### config.mk
export PLATFORM = asap7
export DESIGN_NAME = prim_flop_nsync_filt
export DESIGN_NICKNAME = d
export VERILOG_FILES = /design/src/rtl/prim_sync_pkg.sv /design/src/rtl/prim_filter_ctr.sv /design/src/rtl/prim_flop_nsync_filt.sv
export SDC_FILE = /design/constraint.sdc
export NUM_CORES = 1
export LEC_CHECK = 0
export BUFFER_PORTS_ARGS = -buffer_cell BUFx4_ASAP7_75t_R
export CAP_MARGIN = 20
export CORE_UTILIZATION = 30
export CORNER = BC
export DETAILED_ROUTE_END_ITERATION = 12
export GPL_ROUTABILITY_DRIVEN = 0
export GPL_TIMING_DRIVEN = 0
export PLACE_DENSITY = 0.54
export SYNTH_ARGS = -nofsm -noshare
export SYNTH_HDL_FRONTEND = slang
export SYNTH_SLANG_ARGS = --single-unit
### constraint.sdc
# times in ps, capacitances in fF
create_clock -name clk_i -period 80 [get_ports clk_i]
set_clock_uncertainty 15 [all_clocks]
set_input_delay 16 -clock clk_i [delete_from_list [all_inputs] [get_ports clk_i]]
set_output_delay 16 -clock clk_i [all_outputs]
set_load 5 [all_outputs]
### src/rtl/prim_sync_pkg.sv
// Shared definitions for the multi-bit synchronizer / glitch filter.
//   PRIM_SYNC_MIN_STAGES : smallest legal synchronizer depth
//   filt_cnt_w(f)        : width of the per-bit stability counter for a
//                          filter length of f cycles (at least 1 bit)
package prim_sync_pkg;

  localparam int unsigned PRIM_SYNC_MIN_STAGES = 2;

  function automatic int unsigned filt_cnt_w(input int unsigned f);
    return (f < 2) ? 1 : $clog2(f + 1);
  endfunction

endpackage

### src/rtl/prim_filter_ctr.sv
// One-bit glitch filter plus edge detector.
//   clk_i     in  1  clock
//   rst_ni    in  1  synchronous active-low reset
//   sync_i    in  1  already-synchronized input bit
//   rst_val_i in  1  value q_o takes in reset
//   q_o       out 1  filtered value
//   rise_o    out 1  one-cycle pulse when q_o goes 0->1
//   fall_o    out 1  one-cycle pulse when q_o goes 1->0
// With FilterCycles == 0 q_o simply registers sync_i. Otherwise sync_i must
// differ from q_o for FilterCycles consecutive cycles before q_o follows.
module prim_filter_ctr
  import prim_sync_pkg::*;
#(
  parameter int unsigned FilterCycles = 0
) (
  input  logic clk_i,
  input  logic rst_ni,
  input  logic sync_i,
  input  logic rst_val_i,
  output logic q_o,
  output logic rise_o,
  output logic fall_o
);

  logic r_q;
  logic r_rise;
  logic r_fall;
  logic w_q_nxt;

  if (FilterCycles == 0) begin : g_nofilt

    always_comb begin
      w_q_nxt = sync_i;
    end

  end else begin : g_filt

    localparam int unsigned    CntW    = filt_cnt_w(FilterCycles);
    localparam logic [CntW-1:0] CntLast = CntW'(FilterCycles - 1);

    logic [CntW-1:0] r_cnt;
    logic [CntW-1:0] w_cnt_nxt;

    // Any cycle where sync agrees with q_o restarts the stability count,
    // so pulses shorter than FilterCycles never reach q_o.
    always_comb begin
      w_cnt_nxt = r_cnt;
      w_q_nxt   = r_q;
      if (sync_i == r_q) begin
        w_cnt_nxt = '0;
      end else if (r_cnt == CntLast) begin
        w_q_nxt   = sync_i;
        w_cnt_nxt = '0;
      end else begin
        w_cnt_nxt = r_cnt + 1'b1;
      end
    end

    always_ff @(posedge clk_i) begin
      if (!rst_ni) begin
        r_cnt <= '0;
      end else begin
        r_cnt <= w_cnt_nxt;
      end
    end

  end

  // Reset forces q_o without going through the edge logic, so a
  // reset-induced change never produces a pulse.
  always_ff @(posedge clk_i) begin
    if (!rst_ni) begin
      r_q    <= rst_val_i;
      r_rise <= 1'b0;
      r_fall <= 1'b0;
    end else begin
      r_q    <= w_q_nxt;
      r_rise <= ~r_q & w_q_nxt;
      r_fall <= r_q & ~w_q_nxt;
    end
  end

  assign q_o    = r_q;
  assign rise_o = r_rise;
  assign fall_o = r_fall;

endmodule

### src/rtl/prim_flop_nsync_filt.sv
// Parametrised multi-bit synchronizer with optional per-bit glitch filter
// and per-bit rise/fall pulses. Bits are fully independent; not suitable for
// buses whose bits must change coherently.
//   clk_i   in  1      clock
//   rst_ni  in  1      synchronous active-low reset
//   d_i     in  Width  asynchronous inputs
//   q_o     out Width  synchronized, filtered value
//   rise_o  out Width  one-cycle pulse per bit when q_o goes 0->1
//   fall_o  out Width  one-cycle pulse per bit when q_o goes 1->0
module prim_flop_nsync_filt
  import prim_sync_pkg::*;
#(
  parameter int unsigned      Width        = 16,
  parameter int unsigned      Stages       = 2,
  parameter int unsigned      FilterCycles = 0,
  parameter logic [Width-1:0] ResetValue   = '0
) (
  input  logic             clk_i,
  input  logic             rst_ni,
  input  logic [Width-1:0] d_i,
  output logic [Width-1:0] q_o,
  output logic [Width-1:0] rise_o,
  output logic [Width-1:0] fall_o
);

  if (Stages < PRIM_SYNC_MIN_STAGES) begin : g_chk_stages
    $error("prim_flop_nsync_filt: Stages must be at least 2");
  end

  if (Width < 1) begin : g_chk_width
    $error("prim_flop_nsync_filt: Width must be at least 1");
  end

  // Without a filter the output register of the filter cell is itself the
  // last synchronizer stage, keeping d_i->q_o latency at exactly Stages.
  // With a filter the full chain precedes it and latency is Stages+F.
  localparam int unsigned ChainD = (FilterCycles == 0) ? Stages - 1 : Stages;

  for (genvar k = 0; k < ChainD; k++) begin : g_stage
    logic [Width-1:0] r_q;
    logic [Width-1:0] w_in;

    if (k == 0) begin : g_first
      assign w_in = d_i;
    end else begin : g_next
      assign w_in = g_stage[k-1].r_q;
    end

    always_ff @(posedge clk_i) begin
      if (!rst_ni) begin
        r_q <= ResetValue;
      end else begin
        r_q <= w_in;
      end
    end
  end

  logic [Width-1:0] w_sync;
  assign w_sync = g_stage[ChainD-1].r_q;

  for (genvar i = 0; i < Width; i++) begin : g_bit
    prim_filter_ctr #(
      .FilterCycles(FilterCycles)
    ) u_filt (
      .clk_i    (clk_i),
      .rst_ni   (rst_ni),
      .sync_i   (w_sync[i]),
      .rst_val_i(ResetValue[i]),
      .q_o      (q_o[i]),
      .rise_o   (rise_o[i]),
      .fall_o   (fall_o[i])
    );
  end

endmodule
# Yosys cells after proc, flatten, opt, wreduce, memory -nomap -nowiden
# Index checks and enable logic that the tools add are counted.
[totals] ff_bits=64 in_bits=18
[op_classes] n_bitwise=64
[op_table] operator="bitwise AND 1 bit" count=32
[op_table] operator="NOT 1 bit" count=32

# Longest topological paths before layout
# Gate-level depths: netlist of the first run.
[logic_depth] word_depth=2 ltp_mapped=3 depth_no_buf=2

# Modules after synthesis
# Synthesis of the first run repeated with hierarchy kept, for this count alone.
[hier_totals] hier_cells=242 area_unflattened_um2=32.615
[by_module_without_submodules] module="prim_filter_ctr" n_inst=16 cells_per_inst=12 area_each_um2=1.560 seq_area_each_um2=0.875
[by_module_without_submodules] module="prim_flop_nsync_filt" n_inst=1 cells_per_inst=50 area_each_um2=7.654 seq_area_each_um2=4.666

# Worst setup path before layout of the first run
# OpenSTA, ideal clock, no wires.
[synth_path] path_kind="register to output" from="register g_bit[0].u_filt.r_q" to="output port q_o[0]" arrival_time_ps=63.9 required_time_ps=49.0 setup_slack_ps=-14.9 path_stages_with_launch=3 path_buffers=1 cell_sequence="DFFHQNx1 INVx1 BUFx2"
[synth_rtl] element="start, declared" line_no="prim_filter_ctr.sv:25" text="logic r_q;"
[synth_rtl] element="start signal, assigned" line_no="prim_filter_ctr.sv:73" text="r_q <= rst_val_i;"
[synth_rtl] element="start signal, assigned" line_no="prim_filter_ctr.sv:77" text="r_q <= w_q_nxt;"
[synth_rtl] element="end, declared" line_no="prim_flop_nsync_filt.sv:21" text="output logic [Width-1:0] q_o,"
# No word-level cell between the ends.

# Worst setup path after layout of the first run
[layout_path] from="register g_bit[3].u_filt.r_q" to="output port q_o[3]"
[layout_rtl] element="start, declared" line_no="prim_filter_ctr.sv:25"
[layout_rtl] element="start signal, assigned" line_no="prim_filter_ctr.sv:73"
[layout_rtl] element="start signal, assigned" line_no="prim_filter_ctr.sv:77"
# No word-level cell between the ends.

==> flow_summary.toml, run 1 <==
[floorplanning]
die_x_um = 12.30
dieArea_um2 = 151.2
core_area_um2 = 102.5
initial_utilization = 0.3104
die_h_um = 12.30
rows = 37
ios = 66

[power]
p_per_area_nw_per_um2 = 54660
power_leakage_nw = 34.65
vdd_drop_max_uv = 16020

[sta]
hold_violations = 0
final-setup-viol-count = 96
max_slew_margin = 0.9125
worst_slack_ps = -75.79
drv_slew = 0
period_minus_slack_ps = 155.8
fmax_mhz = 6419
rsz0062_at_grt = "true"
tightest_slew_ps = 27.99
fin_crit_sh = 1.947

[route]
num_vias = 1862
routed_wl_um = 482
wl_m4_um = 36
wl_m2_um = 158
drtIter0Drc = 41
routed.top_layer = "M5"
vias_per_cell = 4.412
dr_wl_m3_um = 241
ant_nets = 0
drc = 0
wire_per_inst_um = 1.142
dr.pass1.iters = 2

[cts]
cts_tree = "done"
cts-root-buf = "BUFx2"
clk_latency_ps = 43
h-tree-depth = 3
cts_buffers = 9
cts_buffer_depth = 2
cts.clk_slew.worst_paths_ps = 24
clock-sinks = 64

[synthesis]
synth-simple-area-share = 0.1888
synth-adder-area-share = 0
postSynthAreaPerCell_um2 = 0.1288
ys_warn_count = 1
synth_cells = 247
netlist_area_um2 = 31.81
ys_types = 8
synth_comb_area_leader = "buffers and inverters"
synth-seq-cells = 64
ys_seq_area_frac = 0.5866
synthesis.nets = 265
synth_compound_area_frac = 0
synth_xor_area_frac = 0

[global_routing]
globalRouteOverflowTotal = 0
grt_pass1_wl_um = 810
grtUsageTotal = 0.04352
grt_pass1_vias = 1962
grt_max_degree = 11

[critical_path]
cp-end-kind = "output pin"
cp.required_ps = 49
crit_path_start_kind = "register"
crit_arrival_ps = 125
critPathKind = "register to output pin"
path_max_fanout = 2

[finish]
nets = 362
drive_gt1_frac = 0.6236
final_area_um2 = 47.98
syn_to_final_growth_pct = 50.82
diodes = 0

[outcome]
violations = "negative setup slack"
status = "finished, violations left"

[placement]
post_dp_cell_area_um2 = 42.78
hpwl_um = 345.1
dp_slack_ps = -32.20
port_buffers = 64

[flow_run]
drv_cap = 0

[worst_hold_path]
min_path_type = "input pin to register"
==> cells by family (layout without fill, tap and decap cells) <==
group | count (synthesis) | count (layout)
simple gates | 64 | 64
buf+inv | 119 | 220
flops | 64 | 64
==> path summary, 6_finish.rpt <==
| check | startpoint | cells past startpoint | slack, ps | end |
|---|---|---|---|---|
| hold / removal | rst_ni | 4 | 2 | g_bit[13].u_filt.fall_o |
| hold reg to reg | g_bit[9].u_filt.q_o | 1 | 19 | g_bit[9].u_filt.rise_o |
| setup / recovery | g_bit[3].u_filt.q_o | 3 | -76 | q_o[3] |
| setup reg to reg | g_bit[6].u_filt.q_o | 3 | -23 | g_bit[6].u_filt.fall_o |
==> critical path: stages (launching register included) <==
cell      delay (ps)
DFFHQNx1          42
INVx1             10
BUFx3             15
BUFx6f            13
==> layout make-up <==
| type | instances | area (um2) |
|---|---|---|
| buffer | 23 | 2.887 |
| clock buffer | 15 | 1.866 |
| fill | 513 | 54.51 |
| inverter | 64 | 2.814 |
| multi-input combinational | 64 | 6.940 |
| sequential | 64 | 18.66 |
| tap | 74 | 2.158 |
| timing repair buffer | 118 | 12.66 |
==> timing repair <==
action                                  in CTS  in global routing
hold buffers                                51                  0
resized for setup                           96                  3
hold endpoints to repair                    64                  0
cloned                                       0                  1
pin swaps                                   12                  8
endpoints found under the setup margin      96                103
setup buffers                                2                  2
==> metrics by stage <==
stage,power (mW),hold slack [ps],utilization,setup TNS [ps],std cells
floorplan,1.536,2.137,-,-1074,247
global route,2.693,0.7966,0.4681,-3919,422
finish,2.623,2.419,0.4681,-3493,422
detailed placement,1.634,18.75,0.4174,-2225,385
CTS,2.639,3.998,0.4667,-3614,421
global placement,1.633,18.76,0.4174,-2178,385
==> layout by cell type (no fill, tap or decap) <==
cell type  synthesis  final
AND3x2            28     28
INVx2              0      1
AND2x2            32     16
BUFx4f             0      2
BUFx6f             4     51
BUFx4              0     17
BUFx24             0      1
BUFx12             0      2
AND2x4             0     16
BUFx2             48     59
BUFx3              3     20
DFFHQNx1          64     64
BUFx12f            0      4
AND3x1             4      4
INVx1             64     63
==> flip-flops by register name (all words and copies together), names as in the netlist <==
| register | flops |
|---|---|
| g_bit.u_filt.fall_o | 16 |
| g_bit.u_filt.q_o | 16 |
| g_bit.u_filt.rise_o | 16 |
| g_stage.r_q | 16 |
==> layer usage <==
| metal | vias up | global-route usage |
|---|---|---|
| M7 | - | 0 |
| M2 | 877 | 0.06820 |
| M1 | 850 | - |
| M3 | 81 | 0.09191 |
| M6 | 0 | 0 |
| M4 | 54 | 0.02366 |
| M5 | 0 | 0.03024 |
==> Yosys cell counts <==
master,number,share of area
AND2x2,32,0.088
AND3x1,4,0.011
AND3x2,28,0.090
BUFx2,48,0.11
BUFx3,3,0.0082
BUFx6f,4,0.018
DFFHQNx1,64,0.59
INVx1,64,0.088
==> where the power goes <==
part | leakage (nW) | switching (mW) | internal [mW]
combinational | 22.7 | 0.152 | 0.238
clock | 1.52 | 0.416 | 0.557
sequential | 10.4 | 0.0199 | 1.24
(Power assumes the default switching activity.)
==> inputs of run 2 (changes only) <==
- SKIP_CTS_REPAIR_TIMING: default -> 1
==> flow_summary.toml, run 2 (synthesis gave the netlist of run 1 again) <==
[outcome]
status = "finished, violations left"
violations = "negative setup slack"

[critical_path]
slowest_stage = "DFFHQNx1"
critPathKind = "register to output pin"
cp-end-kind = "output pin"
critPathBufInv = 3
crit_family = "flip-flops"
crit_chain = "INVx1, BUFx3, BUFx6f"
cp.required_ps = 49
slowest_delay_ps = 42
crit_path_start_kind = "register"
r2r_start = "g_bit[5].u_filt.q_o"
r2r-end = "g_bit[5].u_filt.fall_o"
rr_worst_depth = 3
path_max_fanout = 2
crit_arrival_ps = 125
r2r_setup_slack_ps = -24

[finish]
diodes = 0
final_common_cell = "DFFHQNx1"
syn_to_final_growth_pct = 50.69
fillers = 503
ff_latch_area_um2 = 18.66
final_core_util = 0.4677
drive_gt1_frac = 0.6236
multi_input_area_um2 = 6.940
final_cell_mix = "DFFHQNx1 (64), INVx1 (63), BUFx2 (61)"
nets = 362

[route]
routed_wl_um = 479
num_vias = 1856
wire_per_inst_um = 1.135
ant_nets = 0
drc = 0
dr.pass1.iters = 2
vias_per_cell = 4.398
drtIter0Drc = 42

[power]
vdd_drop_max_uv = 16020
p_per_area_nw_per_um2 = 54670
power_leakage_nw = 34.62

[global_routing]
grt_max_degree = 11
grt_pass1_vias = 1739
grt_pass1_wl_um = 727
globalRouteOverflowTotal = 0
grtUsageTotal = 0.03951

[placement]
port_buffers = 64
hpwl_um = 345.1

[worst_hold_path]
hp-start = "d_i[1]"
hold_depth = 5
min_to = "g_stage[0].r_q[1]"
min_path_type = "input pin to register"

[floorplanning]
dieArea_um2 = 151.2
rows = 37
core_area_um2 = 102.5
ios = 66
die_h_um = 12.30
initial_utilization = 0.3104
die_x_um = 12.30

[sta]
period_minus_slack_ps = 156.2
hold_violations = 0
max_slew_margin = 0.8758
fmax_mhz = 6404
fin_crit_sh = 1.952
drv_slew = 0
rsz0062_at_grt = "true"
tightest_slew_ps = 39.74
worst_slack_ps = -76.16
final-setup-viol-count = 104
whs_ps = 6.045

[cts]
clock-sinks = 64
cts.clk_slew.worst_paths_ps = 24
cts_tree = "done"
cts-root-buf = "BUFx2"
cts_buffer_depth = 2
cts_buffers = 9
clk_latency_ps = 43
h-tree-depth = 3

[flow_run]
drv_cap = 0
run 2: changes by cell type in the layout (fill, tap and decap cells not counted):
cell | before | now
BUFx3 | 20 | 19
BUFx2 | 59 | 61
BUFx4 | 17 | 16
run 2: per-stage QoR:
stage	power (mW)	cells	TNS (ps)	instance area, um2	setup slack, ps
CTS	2.577	400	-4190	44.64	-84.82
global placement	1.633	385	-2178	42.78	-31.89
detailed placement	1.634	385	-2225	42.78	-32.20
floorplan	1.536	247	-1074	34.09	-14.39
global route	2.692	422	-3961	47.94	-83.48
finish	2.621	422	-3549	47.94	-76.16
run 2: tightest hold or removal path, stage by stage:
cell,delay [ps]
BUFx2,10
BUFx2,12
BUFx4,17
BUFx2,13
AND2x4,12
run 2: report_power, final:
group | total (mW) | leakage (nW) | switching [mW] | internal, mW
clock | 0.974 | 1.52 | 0.416 | 0.557
sequential | 1.26 | 10.4 | 0.0199 | 1.24
combinational | 0.388 | 22.7 | 0.151 | 0.236
total | 2.62 | 34.6 | 0.588 | 2.03
run 2: area by class of cell:
| class | instances | share of cell area |
|---|---|---|
| sequential | 64 | 0.3893 |
| timing repair buffer | 118 | 0.2631 |
| buffer | 23 | 0.06022 |
| tap | 74 | 0.04501 |
| inverter | 64 | 0.05870 |
| clock buffer | 15 | 0.03893 |
| multi-input combinational | 64 | 0.1448 |
run 2: worst max-delay path by stage:
| stage | start | endpoint | slack, ps | cells past startpoint |
|---|---|---|---|---|
| 2_1_floorplan | g_bit[0].u_filt.q_o | g_bit[0].u_filt.fall_o | -14 | 2 |
| 3_3_place_gp | g_bit[3].u_filt.q_o | q_o[3] | -32 | 3 |
| 3_5_place_dp | g_bit[3].u_filt.q_o | q_o[3] | -32 | 3 |
| 4_1_cts | g_bit[10].u_filt.q_o | q_o[10] | -85 | 3 |
| 5_1_grt | g_bit[10].u_filt.q_o | q_o[10] | -83 | 3 |
| 6_report | g_bit[3].u_filt.q_o | q_o[3] | -76 | 3 |
run 2: per-layer routing:
layer	part of all wire	global-route usage	wire (um)
M2	0.33	0.06481	159
M3	0.50	0.07767	241
M4	0.079	0.02473	38
M5	0.079	0.02859	38
M6	0	0	0
M7	0	0	0
==> inputs of run 3 (changes only) <==
- TNS_END_PERCENT: default -> 10
==> flow_summary.toml, run 3 (synthesis gave the netlist of run 1 again) <==
[floorplanning]
core_area_um2 = 102.5
die_h_um = 12.30
dieArea_um2 = 151.2
ios = 66
initial_utilization = 0.3104
die_x_um = 12.30
rows = 37

[cts]
clk_latency_ps = 46
cts_buffers = 9
h-tree-depth = 3
cts.clk_slew.worst_paths_ps = 26
cts_buffer_depth = 2
cts-root-buf = "BUFx2"
cts_tree = "done"
clock-sinks = 64

[global_routing]
globalRouteOverflowTotal = 0
grtUsageTotal = 0.03911
grt_max_degree = 13
grt_pass1_wl_um = 717
grt_pass1_vias = 1715

[placement]
dp_slack_ps = -32.18
hpwl_um = 344.7
port_buffers = 64
post_dp_cell_area_um2 = 40.72

[critical_path]
slowest_stage = "DFFHQNx1"
crit_chain = "INVx1, BUFx3, BUFx6f"
critPathKind = "register to output pin"
crit_path_start_kind = "register"
cp.required_ps = 49
crit_family = "flip-flops"
cp-end-kind = "output pin"
crit_arrival_ps = 127
path_max_fanout = 2
slowest_delay_ps = 43
critPathBufInv = 3

[finish]
drive_gt1_frac = 0.6571
fillers = 525
multi_input_area_um2 = 6.007
nets = 398
diodes = 0
final_cell_mix = "INVx1 (64), DFFHQNx1 (64), BUFx2 (60)"
final_area_um2 = 49.38
syn_to_final_growth_pct = 55.22
ff_latch_area_um2 = 18.66

[sta]
period_minus_slack_ps = 158.4
fmax_mhz = 6315
tightest_slew_ps = 29.30
hold_violations = 0
worst_slack_ps = -78.36
final-setup-viol-count = 102
max_slew_margin = 0.9085
drv_slew = 0
fin_crit_sh = 1.980
rsz0062_at_grt = "true"

[outcome]
violations = "negative setup slack"
status = "finished, violations left"

[flow_run]
drv_cap = 0

[power]
vdd_drop_max_uv = 17090
power_leakage_nw = 35.51
p_per_area_nw_per_um2 = 52060

[route]
dr.pass1.iters = 2
vias_per_cell = 4.318
num_vias = 1982
drc = 0
wire_per_inst_um = 1.052
routed_wl_um = 483
drtIter0Drc = 21
ant_nets = 0

[worst_hold_path]
min_path_type = "input pin to register"
run 3: cell count changes in the layout (fill, tap and decap cells not counted), moves of 2 or more:
| cell | change |
|---|---|
| AND2x2 | +16 |
| AND2x4 | -16 |
| BUFx12f | -4 |
| BUFx3 | +39 |
| BUFx4f | -2 |
| INVx3 | +3 |
| INVx5 | +2 |
run 3: routing by layer:
metal,global-route usage,wire [um],part of all wire,up-vias
M1,-,-,-,923
M7,0,0,0,-
M4,0.03589,60,0.12,40
M3,0.06486,216,0.45,80
M6,0,0,0,0
M5,0.02639,26,0.054,0
M2,0.06982,179,0.37,939
run 3: layout make-up:
cell class / instances / area share
clock inverter: 5 / 0.008562
inverter: 64 / 0.05669
buffer: 55 / 0.1022
timing repair buffer: 122 / 0.2625
sequential: 64 / 0.3779
clock buffer: 11 / 0.02687
tap: 74 / 0.04370
multi-input combinational: 64 / 0.1216
run 3: worst paths after layout:
kind,startpoint,end,slack [ps],cells past startpoint
worst max-delay path,g_bit[15].u_filt.q_o,q_o[15],-78,3
worst min-delay path,d_i[1],g_stage[0].r_q[1],5,5
worst max register to register,g_bit[2].u_filt.q_o,g_bit[2].u_filt.fall_o,-26,3
worst min register to register,g_bit[7].u_filt.q_o,g_bit[7].u_filt.rise_o,19,1
run 3: through the flow:
stage	setup TNS [ps]	total power, mW	cells	utilization	hold WS, ps
after floorplan	-1288	1.498	247	-	3.153
after CTS	-4383	2.489	401	0.4144	-34.28
after global placement	-2343	1.592	385	0.3973	18.13
final	-4251	2.571	459	0.4818	4.881
after detailed placement	-2366	1.594	385	0.3973	18.19
after global routing	-4654	2.645	459	0.4818	0.9103
run 3: power breakdown:
group / leakage, nW / internal, mW / switching, mW
Clock: 1.39 / 0.441 / 0.482
Combinational: 23.7 / 0.239 / 0.148
Sequential: 10.4 / 1.24 / 0.0201
run 3: worst reg2reg max path, stage delays in order, from the launching register on:
cell	delay (ps)
DFFHQNx1	41
INVx1	11
BUFx3	13
AND3x2	18
